File: config.mk
export PLATFORM = ihp-sg13g2
export DESIGN_NAME = pair_dispatcher
export DESIGN_NICKNAME = d
export VERILOG_FILES = /design/src/rtl/md_dispatch_pkg.sv /design/src/rtl/max_count_reduce.sv /design/src/rtl/pair_dispatcher.sv
export SDC_FILE = /design/constraint.sdc
export NUM_CORES = 1
export LEC_CHECK = 0
export BUFFER_PORTS_ARGS = -buffer_cell sg13g2_buf_2
export CAP_MARGIN = 0
export CORE_AREA = 20 20 546 549
export DETAILED_ROUTE_END_ITERATION = 16
export DIE_AREA = 0 0 566 569
export SLEW_MARGIN = 0
export SYNTH_ARGS = -nofsm -noshare
export SYNTH_HDL_FRONTEND = slang
export SYNTH_SLANG_ARGS = --single-unit
File: constraint.sdc
create_clock -name clk -period 7.8 [get_ports clk]
set_input_delay 1.17 -clock clk [delete_from_list [all_inputs] [get_ports clk]]
set_output_delay 1.17 -clock clk [all_outputs]
set_load 0.05 [all_outputs]
File: src/rtl/md_dispatch_pkg.sv
// Shared types for the pair dispatcher: FSM states, particle position, drain constants.
// Optional feature macro used by the dispatcher: PAIR_DISPATCH_HALF_HOME_EN.
package md_dispatch_pkg;

    localparam int DRAIN_EMPTY_CYCLES = 2;
    localparam int POS_WIDTH          = 32;

    typedef enum logic [2:0] {
        IDLE,
        REF_RD,
        REF_LATCH,
        STREAM,
        FLUSH,
        DRAIN,
        DONE
    } dispatch_state_t;

    typedef struct packed {
        logic [POS_WIDTH-1:0] z;
        logic [POS_WIDTH-1:0] y;
        logic [POS_WIDTH-1:0] x;
    } particle_pos_t;

endpackage

File: src/rtl/max_count_reduce.sv
// Combinational max over NUM packed counts, evaluated as a balanced pairwise tree.
// Unused leaves (NUM not a power of two) are padded with zero.
module max_count_reduce #(
    parameter int NUM   = 7,
    parameter int WIDTH = 7
) (
    input  logic [NUM*WIDTH-1:0] counts,
    output logic [WIDTH-1:0]     max_count
);

    localparam int P = 1 << $clog2(NUM);

    // Reduce leaves level by level; each level folds pairs into the lower half.
    always_comb begin
        logic [WIDTH-1:0] node [P];
        for (int i = 0; i < P; i++) node[i] = '0;
        for (int i = 0; i < NUM; i++) node[i] = counts[i*WIDTH +: WIDTH];
        for (int s = P / 2; s >= 1; s = s / 2) begin
            for (int i = 0; i < s; i++) begin
                node[i] = (node[2*i] > node[2*i+1]) ? node[2*i] : node[2*i+1];
            end
        end
        max_count = node[0];
    end

endmodule

File: src/rtl/pair_dispatcher.sv
// Streams neighbour particles of every home particle into the filter bank lanes.
// Define PAIR_DISPATCH_HALF_HOME_EN for half pairing in the home lane (idx > ref).
module pair_dispatcher
    import md_dispatch_pkg::*;
#(
    parameter int DATA_WIDTH        = 32,
    parameter int PARTICLE_ID_WIDTH = 7,
    parameter int NUM_FILTER        = 7,
    parameter int FILTER_LATENCY    = 4
) (
    input  logic                                    clk,
    input  logic                                    rst_n,
    input  logic                                    start,
    input  logic [PARTICLE_ID_WIDTH-1:0]            home_count,
    input  logic [NUM_FILTER*PARTICLE_ID_WIDTH-1:0] nb_count,
    output logic [PARTICLE_ID_WIDTH-1:0]            ref_rd_addr,
    input  logic [3*DATA_WIDTH-1:0]                 ref_rd_data,
    output logic [PARTICLE_ID_WIDTH-1:0]            nb_rd_addr,
    input  logic [NUM_FILTER*3*DATA_WIDTH-1:0]      nb_rd_data,
    output logic [NUM_FILTER*DATA_WIDTH-1:0]        nb_x,
    output logic [NUM_FILTER*DATA_WIDTH-1:0]        nb_y,
    output logic [NUM_FILTER*DATA_WIDTH-1:0]        nb_z,
    output logic [PARTICLE_ID_WIDTH-1:0]            nb_id_in,
    output logic [NUM_FILTER-1:0]                   input_valid,
    output logic [DATA_WIDTH-1:0]                   ref_x,
    output logic [DATA_WIDTH-1:0]                   ref_y,
    output logic [DATA_WIDTH-1:0]                   ref_z,
    output logic [PARTICLE_ID_WIDTH-1:0]            ref_id,
    input  logic [NUM_FILTER-1:0]                   back_pressure,
    input  logic                                    all_buffer_empty,
    output logic                                    busy,
    output logic                                    done
);

    localparam int W  = PARTICLE_ID_WIDTH;
    localparam int DW = $clog2(FILTER_LATENCY + 2);

    dispatch_state_t state, state_n;

    logic [W-1:0]            home_q;
    logic [W-1:0]            max_q;
    logic [W-1:0]            max_nb;
    logic [W-1:0]            ref_idx;
    logic [W-1:0]            nb_idx;
    logic [W-1:0]            idx_d;
    logic [NUM_FILTER*W-1:0] nb_cnt_q;
    logic                    issue_v;
    logic                    issue_v_d;
    logic                    drain_ok;
    logic                    advance;
    logic                    self_ok;
    logic [DW-1:0]           drain_cnt;
    logic [1:0]              empty_cnt;
    particle_pos_t           ref_pos;

    max_count_reduce #(
        .NUM   (NUM_FILTER),
        .WIDTH (W)
    ) u_max (
        .counts    (nb_count),
        .max_count (max_nb)
    );

    assign issue_v  = (state == STREAM) && !(|back_pressure);
    assign drain_ok = (drain_cnt == DW'(FILTER_LATENCY));
    assign advance  = (state == DRAIN) && drain_ok && all_buffer_empty
                   && (empty_cnt == 2'(DRAIN_EMPTY_CYCLES - 1));

    assign ref_rd_addr = ref_idx;
    assign nb_rd_addr  = nb_idx;
    assign nb_id_in    = idx_d;
    assign ref_x       = ref_pos.x;
    assign ref_y       = ref_pos.y;
    assign ref_z       = ref_pos.z;

`ifdef PAIR_DISPATCH_HALF_HOME_EN
    assign self_ok = (idx_d > ref_id);
`else
    assign self_ok = (idx_d != ref_id);
`endif

    for (genvar i = 0; i < NUM_FILTER; i++) begin : g_lane
        localparam int B = i * 3 * DATA_WIDTH;
        logic in_range;
        assign in_range = issue_v_d && (idx_d < nb_cnt_q[i*W +: W]);
        if (i == 0) begin : g_home
            assign input_valid[i] = in_range && self_ok;
        end else begin : g_nb
            assign input_valid[i] = in_range;
        end
        assign nb_x[i*DATA_WIDTH +: DATA_WIDTH] =
            issue_v_d ? nb_rd_data[B +: DATA_WIDTH] : '0;
        assign nb_y[i*DATA_WIDTH +: DATA_WIDTH] =
            issue_v_d ? nb_rd_data[B + DATA_WIDTH +: DATA_WIDTH] : '0;
        assign nb_z[i*DATA_WIDTH +: DATA_WIDTH] =
            issue_v_d ? nb_rd_data[B + 2*DATA_WIDTH +: DATA_WIDTH] : '0;
    end

    // State register.
    always_ff @(posedge clk or negedge rst_n) begin
        if (!rst_n) state <= IDLE;
        else        state <= state_n;
    end

    // Next-state decode.
    always_comb begin
        state_n = state;
        unique case (state)
            IDLE:      if (start) state_n = (home_count == '0) ? DONE : REF_RD;
            REF_RD:    state_n = REF_LATCH;
            REF_LATCH: state_n = (max_q == '0) ? DRAIN : STREAM;
            STREAM:    if (issue_v && nb_idx == max_q - W'(1)) state_n = FLUSH;
            FLUSH:     state_n = DRAIN;
            DRAIN:     if (advance) state_n = (ref_idx == home_q - W'(1)) ? DONE : REF_RD;
            DONE:      state_n = IDLE;
            default:   state_n = IDLE;
        endcase
    end

    // Pass configuration, indices, reference latch, drain timers and status flags.
    always_ff @(posedge clk or negedge rst_n) begin
        if (!rst_n) begin
            home_q    <= '0;
            max_q     <= '0;
            nb_cnt_q  <= '0;
            ref_idx   <= '0;
            nb_idx    <= '0;
            idx_d     <= '0;
            issue_v_d <= 1'b0;
            ref_pos   <= '0;
            ref_id    <= '0;
            drain_cnt <= '0;
            empty_cnt <= '0;
            busy      <= 1'b0;
            done      <= 1'b0;
        end else begin
            issue_v_d <= issue_v;
            idx_d     <= nb_idx;
            done      <= (state == DONE);
            if (state == IDLE && start) begin
                home_q   <= home_count;
                nb_cnt_q <= nb_count;
                max_q    <= max_nb;
                ref_idx  <= '0;
                busy     <= 1'b1;
            end
            if (state == DONE) busy <= 1'b0;
            if (state == REF_LATCH) begin
                ref_pos <= ref_rd_data;
                ref_id  <= ref_idx;
                nb_idx  <= '0;
            end
            if (issue_v) nb_idx <= nb_idx + W'(1);
            if (state != DRAIN) begin
                drain_cnt <= '0;
                empty_cnt <= '0;
            end else if (!drain_ok) begin
                drain_cnt <= drain_cnt + DW'(1);
            end else if (all_buffer_empty) begin
                empty_cnt <= empty_cnt + 2'd1;
            end else begin
                empty_cnt <= '0;
            end
            if (advance && state_n == REF_RD) ref_idx <= ref_idx + W'(1);
        end
    end

endmodule

File: ihp-sg13g2_excerpts/config.mk
# From ihp-sg13g2/config.mk (excerpt)
# A value set with ?= is a default, which the design's own settings replace.
export DONT_USE_CELLS += \
sg13g2_lgcp_1 \
sg13g2_sighold \
sg13g2_slgcp_1 \
sg13g2_dfrbp_2
export CORE_MARGIN ?= 17.5
export PLACE_DENSITY ?= 0.65
export MIN_ROUTING_LAYER    ?= Metal2
export MAX_ROUTING_LAYER    ?= Metal5
File: ihp-sg13g2_excerpts/tech.lef
# From ihp-sg13g2/lef/sg13g2_tech.lef (excerpt)
LAYER Metal2
  TYPE ROUTING ;
  DIRECTION VERTICAL ;
  PITCH 0.48 ;
  WIDTH 0.20 ;
END Metal2
LAYER Metal3
  TYPE ROUTING ;
  DIRECTION HORIZONTAL ;
  PITCH 0.42 ;
  WIDTH 0.20 ;
END Metal3
LAYER Metal4
  TYPE ROUTING ;
  DIRECTION VERTICAL ;
  PITCH 0.48 ;
  WIDTH 0.20 ;
END Metal4
LAYER Metal5
  TYPE ROUTING ;
  DIRECTION HORIZONTAL ;
  PITCH 0.42 ;
  WIDTH 0.20 ;
END Metal5
# From ihp-sg13g2/lef/sg13g2_stdcell.lef (excerpt)
SITE CoreSite
  CLASS CORE ;
  SIZE 0.48 BY 3.78 ;
END CoreSite
File: ihp-sg13g2_excerpts/setRC.tcl
# From ihp-sg13g2/setRC.tcl (excerpt)
# kohm/um and pF/um, for estimates until the routed wires are extracted.
set_layer_rc -layer Metal2 -resistance 2.53519E-03 -capacitance 1.69121E-04
set_layer_rc -layer Metal3 -resistance 1.54329E-03 -capacitance 1.82832E-04
set_layer_rc -layer Metal4 -resistance 6.31424E-04 -capacitance 1.66454E-04
set_layer_rc -layer Metal5 -resistance 6.84051E-04 -capacitance 8.57431E-05
set_wire_rc -signal -resistance 2.07259E-03 -capacitance 1.73072E-04
set_wire_rc -clock -resistance 2.48603E-03 -capacitance 1.44812E-04
File: ihp-sg13g2_excerpts/cells.lib
/* An excerpt, not the whole library; the values are those that the flow read. It holds, for a
   selection of cell families, the type with the most total area after synthesis of the first run.
   It also covers part of the worst setup path after synthesis of the first run. Some of that path's
   arcs have their delay table, with only the index points near the path's slews and loads. Where
   several tables fit an arc's edges, the slowest sets its delay; tables that set no delay on this
   path are left out. Further tables are examples, with their first few index points only. Other
   cells, attributes and tables are omitted. */
/* ihp-sg13g2/lib/sg13g2_stdcell_typ_1p20V_25C.lib */
library (sg13g2_stdcell_typ_1p20V_25C) {
  delay_model : table_lookup;
  capacitive_load_unit (1,pf);
  leakage_power_unit : "1pW";
  time_unit : "1ns";
  voltage_unit : "1V";
  nom_temperature : 25;
  nom_voltage : 1.2;
  operating_conditions (sg13g2_stdcell_typ_1p20V_25C) {
    process : 1;
    temperature : 25;
    voltage : 1.2;
  }
  power_lut_template (POWER_7x7ds1) {
    variable_1 : input_transition_time;
    variable_2 : total_output_net_capacitance;
  }
  lu_table_template (TIMING_DELAY_7x7ds1) {
    variable_1 : input_net_transition;
    variable_2 : total_output_net_capacitance;
  }
  power_lut_template (passive_POWER_7x1ds1) {
    variable_1 : input_transition_time;
  }
  cell (sg13g2_a221oi_1) {
    area : 14.5152;
    pin (Y) {
      direction : "output";
      function : "!((A1*A2)+(B1*B2)+C1)";
      max_capacitance : 0.3;
      timing () {
        related_pin : "B2";
        timing_sense : negative_unate;
        timing_type : combinational;
        when : "(A1 * !A2 * B1 * !C1)";
        cell_fall (TIMING_DELAY_7x7ds1) {
          index_1 ("0.0186, 0.0966, 0.174, 0.3294");
          index_2 ("0.001, 0.0234");
          values ( \
            "0.0498867, 0.144557", \
            "0.0800068, 0.18212", \
            "0.100425, 0.214726", \
            "0.129374, 0.268733" \
          );
        }
      }
    }
    pin (A1) {
      direction : "input";
      capacitance : 0.00296655;
      rise_capacitance : 0.00294125;
      fall_capacitance : 0.00299185;
    }
    pin (A2) {
      direction : "input";
      capacitance : 0.00300247;
      rise_capacitance : 0.00305076;
      fall_capacitance : 0.00295419;
    }
    pin (B1) {
      direction : "input";
      capacitance : 0.00292453;
      rise_capacitance : 0.00291621;
      fall_capacitance : 0.00293285;
    }
    pin (B2) {
      direction : "input";
      capacitance : 0.00302059;
      rise_capacitance : 0.00308525;
      fall_capacitance : 0.00295594;
    }
    pin (C1) {
      direction : "input";
      capacitance : 0.0028559;
      rise_capacitance : 0.00293337;
      fall_capacitance : 0.00277843;
    }
  }
  cell (sg13g2_and2_1) {
    area : 9.072;
    cell_leakage_power : 137.61;
    pin (X) {
      direction : "output";
      function : "(A*B)";
      max_capacitance : 0.3;
      internal_power () {
        related_pin : "B";
        rise_power (POWER_7x7ds1) {
          index_1 ("0.0186, 0.0966");
          index_2 ("0.001, 0.0234, 0.039");
          values ( \
            "0.00794628, 0.00835555, 0.00835794", \
            "0.00769558, 0.00806195, 0.00815991" \
          );
        }
      }
    }
    pin (A) {
      direction : "input";
      capacitance : 0.00254256;
      rise_capacitance : 0.00254437;
      fall_capacitance : 0.00254074;
    }
    pin (B) {
      direction : "input";
      capacitance : 0.00253612;
      rise_capacitance : 0.0025895;
      fall_capacitance : 0.00248274;
    }
  }
  cell (sg13g2_and3_1) {
    area : 12.7008;
    pin (X) {
      direction : "output";
      function : "(A*B*C)";
      max_capacitance : 0.3;
      timing () {
        related_pin : "A";
        timing_sense : positive_unate;
        timing_type : combinational;
        cell_rise (TIMING_DELAY_7x7ds1) {
          index_1 ("0.0186, 0.0966, 0.174");
          index_2 ("0.001, 0.0234");
          values ( \
            "0.0899004, 0.165508", \
            "0.1217, 0.197818", \
            "0.144849, 0.222502" \
          );
        }
      }
    }
    pin (A) {
      direction : "input";
      capacitance : 0.00253572;
      rise_capacitance : 0.0025286;
      fall_capacitance : 0.00254283;
    }
    pin (B) {
      direction : "input";
      capacitance : 0.00251441;
      rise_capacitance : 0.00255653;
      fall_capacitance : 0.00247229;
    }
    pin (C) {
      direction : "input";
      capacitance : 0.00252248;
      rise_capacitance : 0.00257661;
      fall_capacitance : 0.00246835;
    }
  }
  cell (sg13g2_buf_8) {
    area : 23.5872;
    pin (X) {
      direction : "output";
      function : "A";
      max_capacitance : 2.4;
      timing () {
        related_pin : "A";
        timing_sense : positive_unate;
        timing_type : combinational;
        cell_rise (TIMING_DELAY_7x7ds1) {
          index_1 ("0.0186, 0.0966, 0.174");
          index_2 ("0.001, 0.1872");
          values ( \
            "0.0558704, 0.128711", \
            "0.0936785, 0.167695", \
            "0.118276, 0.194256" \
          );
        }
      }
    }
    pin (A) {
      direction : "input";
      capacitance : 0.00856578;
      rise_capacitance : 0.00870885;
      fall_capacitance : 0.00842272;
    }
  }
  cell (sg13g2_dfrbpq_1) {
    area : 48.9888;
    cell_leakage_power : 510.516;
    pin (Q) {
      direction : "output";
      function : "IQ";
      max_capacitance : 0.3;
    }
    pin (CLK) {
      direction : "input";
      capacitance : 0.00276968;
      rise_capacitance : 0.00296935;
      fall_capacitance : 0.00253673;
      internal_power () {
        rise_power (passive_POWER_7x1ds1) {
          index_1 ("0.0186, 0.0966");
          values ( \
            "0.0110468, 0.0106605" \
          );
        }
      }
    }
    pin (D) {
      direction : "input";
      capacitance : 0.00141962;
      rise_capacitance : 0.00140953;
      fall_capacitance : 0.00142972;
    }
    pin (RESET_B) {
      direction : "input";
      capacitance : 0.00508666;
      rise_capacitance : 0.00509659;
      fall_capacitance : 0.00507838;
    }
    ff (IQ,IQN) {
      clear : "RESET_B'";
      clocked_on : "CLK";
      next_state : "D";
    }
  }
  cell (sg13g2_mux2_1) {
    area : 18.144;
    cell_leakage_power : 246.339;
    pin (X) {
      direction : "output";
      function : "(!S*A0)+(S*A1)";
      max_capacitance : 0.3;
      timing () {
        related_pin : "S";
        timing_sense : negative_unate;
        timing_type : combinational;
        when : "(A0 * !A1)";
        cell_rise (TIMING_DELAY_7x7ds1) {
          index_1 ("0.0186, 0.0966");
          index_2 ("0.001, 0.0234");
          values ( \
            "0.115562, 0.184804", \
            "0.148863, 0.218209" \
          );
        }
      }
    }
    pin (A0) {
      direction : "input";
      capacitance : 0.00278055;
      rise_capacitance : 0.00282301;
      fall_capacitance : 0.00273808;
    }
    pin (A1) {
      direction : "input";
      capacitance : 0.00288461;
      rise_capacitance : 0.0029269;
      fall_capacitance : 0.00284232;
    }
    pin (S) {
      direction : "input";
      capacitance : 0.00505031;
      rise_capacitance : 0.00509659;
      fall_capacitance : 0.00500403;
    }
  }
  cell (sg13g2_nor4_1) {
    area : 10.8864;
    pin (Y) {
      direction : "output";
      function : "!(A+B+C+D)";
      max_capacitance : 0.3;
      timing () {
        related_pin : "A";
        timing_sense : negative_unate;
        timing_type : combinational;
        cell_rise (TIMING_DELAY_7x7ds1) {
          index_1 ("0.0186, 0.0966");
          index_2 ("0.001, 0.0234, 0.039");
          values ( \
            "0.11587, 0.382602, 0.56597", \
            "0.141161, 0.408673, 0.592505" \
          );
        }
      }
    }
    pin (A) {
      direction : "input";
      capacitance : 0.00298675;
      rise_capacitance : 0.0029524;
      fall_capacitance : 0.00302109;
    }
    pin (B) {
      direction : "input";
      capacitance : 0.003003;
      rise_capacitance : 0.00299387;
      fall_capacitance : 0.00301212;
    }
    pin (C) {
      direction : "input";
      capacitance : 0.00297233;
      rise_capacitance : 0.00298617;
      fall_capacitance : 0.00295848;
    }
    pin (D) {
      direction : "input";
      capacitance : 0.00283259;
      rise_capacitance : 0.00292446;
      fall_capacitance : 0.00274073;
    }
  }
  cell (sg13g2_or4_1) {
    area : 14.5152;
    pin (X) {
      direction : "output";
      function : "(A+B+C+D)";
      max_capacitance : 0.3;
      timing () {
        related_pin : "A";
        timing_sense : positive_unate;
        timing_type : combinational;
        cell_rise (TIMING_DELAY_7x7ds1) {
          index_1 ("0.174, 0.3294");
          index_2 ("0.001, 0.0234, 0.039");
          values ( \
            "0.140399, 0.211122, 0.255161", \
            "0.184615, 0.257854, 0.301954" \
          );
        }
      }
    }
    pin (A) {
      direction : "input";
      capacitance : 0.00258785;
      rise_capacitance : 0.00260102;
      fall_capacitance : 0.00257468;
    }
    pin (B) {
      direction : "input";
      capacitance : 0.00249715;
      rise_capacitance : 0.00253225;
      fall_capacitance : 0.00246206;
    }
    pin (C) {
      direction : "input";
      capacitance : 0.00246439;
      rise_capacitance : 0.00251537;
      fall_capacitance : 0.00241342;
    }
    pin (D) {
      direction : "input";
      capacitance : 0.00238229;
      rise_capacitance : 0.00248657;
      fall_capacitance : 0.00227801;
    }
  }
}
* Cells and area after synthesis of the first run, for the excerpt's cell types
Instances and area:
- dfrbpq_1 | count 198, area of all instances 9699.8 µm²
- and2_1 | count 685, area of all instances 6214.3 µm²
- mux2_1 | count 157, area of all instances 2848.6 µm²
- a221oi_1 | count 20, area of all instances 290.3 µm²
- buf_8 | count 9, area of all instances 212.3 µm²
- nor4_1 | count 14, area of all instances 152.4 µm²
- and3_1 | count 9, area of all instances 114.3 µm²
- or4_1 | count 3, area of all instances 43.5 µm²
- other types (28) | count 765, area of all instances 6741.4 µm²
- total | count 1860, area of all instances 26317.0 µm²

* Worst setup path after synthesis of the first run, arc by arc
Ideal clock, no wire load.
Launch: path kind in2reg, input arrival 1.1700 ns
Arcs:
- buf_2 | timing arc A->X, transitions fall->fall, slew at the input 0.0000 ns, load 0.0134 pF, arc delay 0.0690 ns, arrival at the output 1.2390 ns
- a221oi_1 | timing arc A2->Y, transitions fall->rise, slew at the input 0.0332 ns, load 0.0031 pF, arc delay 0.1429 ns, arrival at the output 1.3819 ns
- a221oi_1 | timing arc B2->Y, transitions rise->fall, slew at the input 0.1083 ns, load 0.0026 pF, arc delay 0.0904 ns, arrival at the output 1.4723 ns
- buf_2 | timing arc A->X, transitions fall->fall, slew at the input 0.0681 ns, load 0.0133 pF, arc delay 0.1008 ns, arrival at the output 1.5731 ns
- o21ai_1 | timing arc A1->Y, transitions fall->rise, slew at the input 0.0350 ns, load 0.0039 pF, arc delay 0.0929 ns, arrival at the output 1.6661 ns
- buf_4 | timing arc A->X, transitions rise->rise, slew at the input 0.0793 ns, load 0.0219 pF, arc delay 0.1206 ns, arrival at the output 1.7866 ns
- mux2_1 | timing arc S->X, transitions rise->fall, slew at the input 0.0412 ns, load 0.0094 pF, arc delay 0.1730 ns, arrival at the output 1.9597 ns
- a221oi_1 | timing arc A1->Y, transitions fall->rise, slew at the input 0.0532 ns, load 0.0027 pF, arc delay 0.1343 ns, arrival at the output 2.0940 ns
- buf_2 | timing arc A->X, transitions rise->rise, slew at the input 0.1045 ns, load 0.0115 pF, arc delay 0.1123 ns, arrival at the output 2.2063 ns
- and3_1 | timing arc A->X, transitions rise->rise, slew at the input 0.0387 ns, load 0.0031 pF, arc delay 0.1051 ns, arrival at the output 2.3114 ns
- a221oi_1 | timing arc B2->Y, transitions rise->fall, slew at the input 0.0329 ns, load 0.0084 pF, arc delay 0.0872 ns, arrival at the output 2.3987 ns
- buf_8 | timing arc A->X, transitions fall->fall, slew at the input 0.1054 ns, load 0.0266 pF, arc delay 0.1122 ns, arrival at the output 2.5109 ns
- mux2_1 | timing arc S->X, transitions fall->rise, slew at the input 0.0285 ns, load 0.0031 pF, arc delay 0.1262 ns, arrival at the output 2.6371 ns
- a22oi_1 | timing arc B2->Y, transitions rise->fall, slew at the input 0.0330 ns, load 0.0026 pF, arc delay 0.0461 ns, arrival at the output 2.6832 ns
- buf_2 | timing arc A->X, transitions fall->fall, slew at the input 0.0437 ns, load 0.0121 pF, arc delay 0.0877 ns, arrival at the output 2.7709 ns
- nor4_1 | timing arc A->Y, transitions fall->rise, slew at the input 0.0325 ns, load 0.0083 pF, arc delay 0.2073 ns, arrival at the output 2.9782 ns
- or4_1 | timing arc A->X, transitions rise->rise, slew at the input 0.2016 ns, load 0.0087 pF, arc delay 0.1727 ns, arrival at the output 3.1509 ns
- buf_8 | timing arc A->X, transitions rise->rise, slew at the input 0.0525 ns, load 0.0171 pF, arc delay 0.0786 ns, arrival at the output 3.2296 ns
- nor3_2 | timing arc A->Y, transitions rise->fall, slew at the input 0.0237 ns, load 0.0058 pF, arc delay 0.0341 ns, arrival at the output 3.2637 ns
- nor4_2 | timing arc A->Y, transitions fall->rise, slew at the input 0.0340 ns, load 0.0014 pF, arc delay 0.1187 ns, arrival at the output 3.3824 ns
End of the path: arrival time 3.3824 ns, data required time 7.6653 ns, setup slack 4.2829 ns

==> metrics.txt, run 1 <==
outcome finished with violations; failing checks max-fanout violations; final number of setup-violating endpoints 0; max-fanout violation count 1; core area around 280000 µm²; Mapped Cells ~1900; unrepaired setup endpoints after global routing false; Yosys top cell area share 0.369; Net Count, Synth between 2000 and 3000; CTS max path bufs 3; die area roughly 320000 µm²; Seq/Total Area, Yosys 0.369; top post-synthesis cells by area dfrbpq_1 37%, and2_1 24%, mux2_1 11%; placed inst area slightly above 40000 µm²; Area Overhead vs Synth 64.3%; Starting Density 0.0953; CP Class in -> reg; vias per cell just over 6; setup TNS 0 ns; I/O pins between 1500 and 2000; Min-Delay Endpoint nb_id_in[6]; Final Hold Vio Count 0; first-pass GRT wire length between 300 and 400 mm; via count between 20000 and 25000; hold_buf cts 0; Clock Latency Late Sink ~0.34 ns; worst r2r src state[2]; die width about 570 µm; number of distinct library cells after synthesis 36; Pins Over Slew Limit 0; Reg2Reg Setup Slack 5.66 ns; final setup skew about 0.064 ns; mapped cell area 26300 µm²; post-cts sizing count 0; worst vdd ir between 2000 and 2500 µV; hold_ws about 0.27 ns; hold wc startpoint nb_rd_addr[6]; Crit-path slowest cell a221oi_1; normalized max-slew margin 0.705; Synth Warn # 1; 1st-iter DRT viols between 1500 and 2000; largest net degree at the start of global routing 17; Die Ht between 500 and 600 µm; gr usage total 0.114; fraction of layout instances using a drive strength above 1 0.480; Yosys reg bits between 150 and 200; Final #Nets 4392; Clock Pin Slew Worst Setup and Hold Paths around 0.030 ns; DRT Pass-1 Iters 5; Well Taps 0; CTS tree built; vias in the first global route between 20000 and 25000; Metal2 wire length around 150 mm; GRT Residual Overflow 0; CTS Sinks 198; final worst-path cycle share 0.525; Finished Cell Area ~43000 µm²; fmax 244 MHz; cells along the critical path buf_2 -> nand2b_1 -> nand3_1 -> a221oi_1 -> o21ai_1 -> mux2_2 -> nand3b_1 -> and3_1 -> a221oi_1 -> a221oi_1 -> nor4_2 -> nor4_1 -> nor4_2 -> a21oi_1 -> nor4_2; Worst-Margin Slew 0.740 ns; H-tree depth 5; Hold Path Depth 0; cell row count ~140; worst min path class reg -> reg; Metal3 WL about 130 mm; DRC violations left 0; CP max FO 7; worst flop-to-flop path endpoint ref_y[31]; Tmin final slightly above 4 ns; required time of the critical path ~8 ns; top_reg_cell synth dfrbpq_1; IO buf count 1639; crit path launch type input pin; WL Metal4 13.7 mm; critical path arrival 4.28 ns; max cap viols 0; R2R cell count 9; total CTS buffers between 40 and 50; Synth Area per Inst approximately 14 µm²; CP endpoint kind flip-flop; DR WL/cell approximately 83 µm; cell taking the most area after synthesis dfrbpq_1; clock root cell buf_16; initial antenna violation count 148; Placer Congestion 0.768; dpl hpwl approximately 280 mm; CP peak stage delay 0.48 ns; Post-CTS Setup Inserts 0; Leak 14800 nW; overall routed net length between 200 and 300 mm; Antenna Nets Post-Route 0; Pwr Density approximately 85 nW/µm²
-- cell families (layout without fill, tap and decap cells) --
family                    Yosys count  in the layout  share of synthesized area
buffers and inverters             251           1952                     0.0768
other                               0             11                          0
muxes                             158            158                      0.109
AOI/OAI and AO/OA                 235            235                     0.0897
xor gates and xnor gates           27             27                     0.0149
and+or+nand+nor                   991            991                      0.341
DFF                               198            198                      0.369
-- worst max-delay path by stage --
stage,start,endpoint,depth (start not counted)
finish,nb_count[13],max_q[2],15
global route,issue_v_d,nb_x[69],11
CTS,issue_v_d,nb_y[181],12
detailed placement,nb_count[13],max_q[2],15
global placement,nb_count[19],max_q[4],16
floorplan,nb_count[10],max_q[2],20
-- per-layer routing --
layer | global-route usage | vias up | share of wire
Metal5 | 0.00197 | - | 0.0078
Metal4 | 0.0157 | 271 | 0.046
Metal3 | 0.186 | 1174 | 0.45
Metal2 | 0.259 | 10600 | 0.50
Metal1 | - | 9566 | -
-- synth_stat cells, drive strengths merged, types with 10 or more instances --
cell type / number
dfrbpq: 198
xor2: 17
nand2: 97
nor4: 21
a22oi: 24
a21oi: 52
xnor2: 10
inv: 62
and2: 685
nor2: 60
nor3: 19
nand3: 23
a221oi: 20
nor2b: 25
buf: 189
o21ai: 119
nand2b: 28
mux2: 158
a21o: 20
-- cell usage in the layout (no fill, tap or decap), drive strengths merged, types with 23 or more instances in the layout --
cell type	synthesis	routed
a21oi	52	52
a22oi	24	24
nand3	23	23
mux2	158	158
o21ai	119	119
nand2	97	97
inv	62	68
dfrbpq	198	198
nor2b	25	25
nor2	60	60
and2	685	685
nand2b	28	28
buf	189	1884
-- worst max-delay path: cells and delay by family --
kind / cells / cell delay, ns
multiplexers: 1 / 0.25
buffers and inverters: 1 / 0.08
AO/OA/AOI/OAI: 5 / 1.36
AND/OR/NAND/NOR: 8 / 1.42
-- power breakdown --
group / internal (mW) / switching, mW / total, mW
Clock: 0.915 / 0.413 / 1.34
Sequential: 1.54 / 0.0629 / 1.60
Combinational: 0.291 / 0.456 / 0.748
-- layout make-up --
class / count / area, µm²
Fill cell: 20400 / 233000
Timing Repair Buffer: 1835 / 16300
Multi-Input combinational cell: 1411 / 14600
Sequential cell: 198 / 9700
Clock buffer: 49 / 2220
Inverter: 62 / 341
Antenna cell: 11 / 59.9
Clock inverter: 6 / 32.7
-- flip-flops by register name (all words and copies together) (netlist names) --
signal and cells:
ref_id 7, nb_rd_addr 7, empty_cnt 2, ref_y 32, state 3, ref_rd_addr 7, drain_cnt 3, ref_z 32
nb_cnt_q 49, max_q 7, home_q 7, nb_id_in 7, issue_v_d 1, busy 1, done 1, ref_x 32
-- through the flow --
stage	utilization	total power, mW	instances	setup slack (ns)
after floorplan	-	2.00	1860	4.28
after global placement	0.148	2.35	3506	3.70
after detailed placement	0.148	2.36	3506	3.53
after CTS	0.156	3.70	3561	3.93
after global routing	0.157	3.81	3571	3.60
final	0.157	3.69	3572	3.70
Power figures use the tool's default switching activity.
==> inputs of run 2 (changes only) <==
ABC_AREA = 1   (was not set)
CORE_AREA = 20 20 538 541   (was 20 20 546 549)
DIE_AREA = 0 0 558 561   (was 0 0 566 569)
clock period = 3.4 ns   (was 7.8 ns; I/O delays follow)
==> metrics.txt, run 2 <==
dpl hpwl 259 mm (-8.5%); gr usage total 0.107 (-0.00687); Setup WS post-layout 0.510 ns (-3.19 ns); largest register by flop count nb_cnt_q; Final Non-Filler Cells 4314 (+21%); failing checks max-fanout violations; Net Sw Frac 0.327 (+0.0751); Hold Path Depth 0 (unchanged); Leak 14100 nW (-4.7%); die area 313000 µm² (-2.8%); main combinational cell family by area after synthesis simple AND/OR/NAND/NOR gates; Min-Delay Endpoint nb_id_in[4]; Final Hold Vio Count 0 (unchanged); setup TNS 0 ns (unchanged); CP endpoint kind flip-flop; Tmin final ~2.9 ns; Area Overhead vs Synth 63.5%; critical path arrival 3.09 ns (-1.19 ns); Starting Density 0.103 (+0.00818); Worst-Margin Slew 0.751 ns (+0.0103 ns); CTS tree built; fraction of synthesized area in multiplexers 0.0661 (-0.0429); Mapped Cells 2534 (+36%); total CTS buffers 49 (unchanged); overall routed net length 273 mm (-8.3%); Final #Nets 5118 (+17%); core area 268000 µm² (-3.0%); crit path launch type input pin; I/O pins 1640 (unchanged); H-tree depth 5 (unchanged); vias in the first global route 23200 (+9.1%); largest net degree at the start of global routing 17 (unchanged); first-pass GRT wire length 324 mm (-6.7%); cell row count 137 (-1.4%); Placer Congestion 0.764 (-0.53%); Die Ht 561 µm (-1.4%); CTS max path bufs 3 (unchanged); Net Count, Synth 3369 (+25%); Comb power frac 0.340 (+0.138); unrepaired setup endpoints after global routing false; hold wc startpoint nb_rd_addr[4]; most common cell in the netlist nand2_1; GRT Residual Overflow 0 (unchanged); worst vdd ir 6040 µV (+150%); Yosys top cell area share 0.350 (-0.0188); CP max FO 7 (unchanged); via count 23700 (+9.9%); clock root cell buf_16; initial antenna violation count 79 (-47%); normalized max-slew margin 0.701 (-0.00412); CP Class in -> reg; required time of the critical path 3.60 ns (-4.39 ns); pre-CTS setup slack 0.288 ns (-3.25 ns); Pwr Density 265 nW/µm² (+210%); IO buf count 1639 (unchanged); XOR/XNOR share of the synthesized area 0.0173 (+0.00238); Seq pwr share 0.410 (-0.024); Clock Pin Slew Worst Setup and Hold Paths 0.02 ns (about the same); cell taking the most area after synthesis dfrbpq_1; DR WL/cell 63.3 µm (-24%); Compound-Gate Fraction of Synth Area 0.0588 (-0.0310); 1st-iter DRT viols 1523 (-21%); hold_buf cts 0 (unchanged); top post-synthesis cells by area dfrbpq_1 35%, nand2_1 21%, inv_1 15%; cell with the most instances on the worst path nand2_2; fmax ~350 MHz; Yosys reg bits 198 (unchanged); Pins Over Slew Limit 0 (unchanged); die width 558 µm (-1.4%); most frequent cells after synthesis 787 x nand2_1, 775 x inv_1, 198 x dfrbpq_1, 126 x buf_1, 119 x nor2_1; Reg2Reg Setup Slack 1.46 ns (-4.20 ns); Post-CTS Setup Inserts 0 (unchanged); Synth Warn # 1 (unchanged); Synth Area per Inst 10.9 µm² (-23%); max-fanout violation count 1 (unchanged); number of distinct library cells after synthesis 31 (-14%); fraction of layout instances using a drive strength above 1 0.419 (-0.0609); most frequent cells in the layout 1644 x buf_2, 787 x nand2_1, 781 x inv_1; vias per cell 5.49 (-9.0%); worst min path class reg -> reg; post-cts sizing count 0 (unchanged); final setup skew 0.0207 ns (-0.0438 ns); CTS Sinks 198 (unchanged); top_reg_cell synth dfrbpq_1; outcome finished with violations; Simple-Gate Fraction of Synth Area 0.308 (-0.0331); Placed Cells incl. Taps 4232 (+21%); final number of setup-violating endpoints 0 (unchanged); Crit-path slowest cell nand2_1; mapped cell area 27700 µm² (+5.4%); final worst-path cycle share 0.850; Antenna Nets Post-Route 0 (unchanged); max FFs per register 49 (unchanged); Pint 8.07 mW (+190%); CP peak stage delay 0.21 ns (-0.27 ns); most common cell after layout, fill and taps aside buf_2; R2R cell count 6 (-3); clock power share 0.251 (-0.112); worst r2r src state[1]; worst flop-to-flop path endpoint ref_y[7]; Well Taps 0 (unchanged); DRT Pass-1 Iters 5 (unchanged); max cap viols 0 (unchanged); Clock Latency Late Sink 0.32 ns (-0.02 ns); NetSw 3.94 mW (+320%); Seq/Total Area, Yosys 0.350 (-0.0188); DRC violations left 0 (unchanged)
[run 2: cell families after synthesis]
kind of cell,after synthesis
and+or+nand+nor,1102
DFF,198
buffers and inverters,929
AOI/OAI and AO/OA,171
xor gates and xnor gates,33
muxes,101
[run 2: worst max-delay path by stage]
stage	start	slack [ns]	to
2_1_floorplan	nb_count[28]	0.91	max_q[0]
3_3_place_gp	nb_count[30]	0.39	max_q[2]
3_5_place_dp	nb_count[3]	0.29	max_q[1]
4_1_cts	nb_count[3]	0.73	max_q[1]
5_1_grt	nb_count[2]	0.41	max_q[1]
6_report	nb_count[30]	0.51	max_q[1]
[run 2: routing by layer]
metal,vias to the layer above,GRT usage,wire [µm]
Metal5,-,0.00645,4860
Metal4,124,0.0161,15000
Metal2,11500,0.236,129000
Metal3,1201,0.176,124000
Metal1,10900,-,-
[run 2: area by class of cell]
cell class | count | area, µm²
Fill cell | 19900 | 223000
Timing Repair Buffer | 1841 | 16400
Multi-Input combinational cell | 1407 | 12500
Sequential cell | 198 | 9700
Inverter | 786 | 4350
Clock buffer | 49 | 2220
Antenna cell | 27 | 147
Clock inverter | 6 | 32.7
[run 2: power groups by stage]
stage,registers [mW],logic (mW),clock network [mW]
floorplan,5.77,1.49,0
global placement,4.91,4.02,0
detailed placement,4.93,4.05,0
CTS,4.92,4.06,3.02
global route,5.00,4.28,3.12
finish,4.92,4.09,3.01
[run 2: stage by stage]
step	hold WS (ns)	power [mW]	area [µm²]	util
final	0.247	12.0	45300	0.169
after global routing	0.229	12.4	45300	0.169
after CTS	0.218	12.0	45200	0.169
after detailed placement	0.232	8.98	42900	0.160
after global placement	0.239	8.93	42900	0.160
after floorplan	0.244	7.26	27700	-
[run 2: worst max-delay path: cells and delay by family]
| kind | cells | cell delay [ns] |
|---|---|---|
| and+or+nand+nor | 23 | 2.12 |
| AOI/OAI and AO/OA | 1 | 0.11 |
| buffers and inverters | 4 | 0.33 |
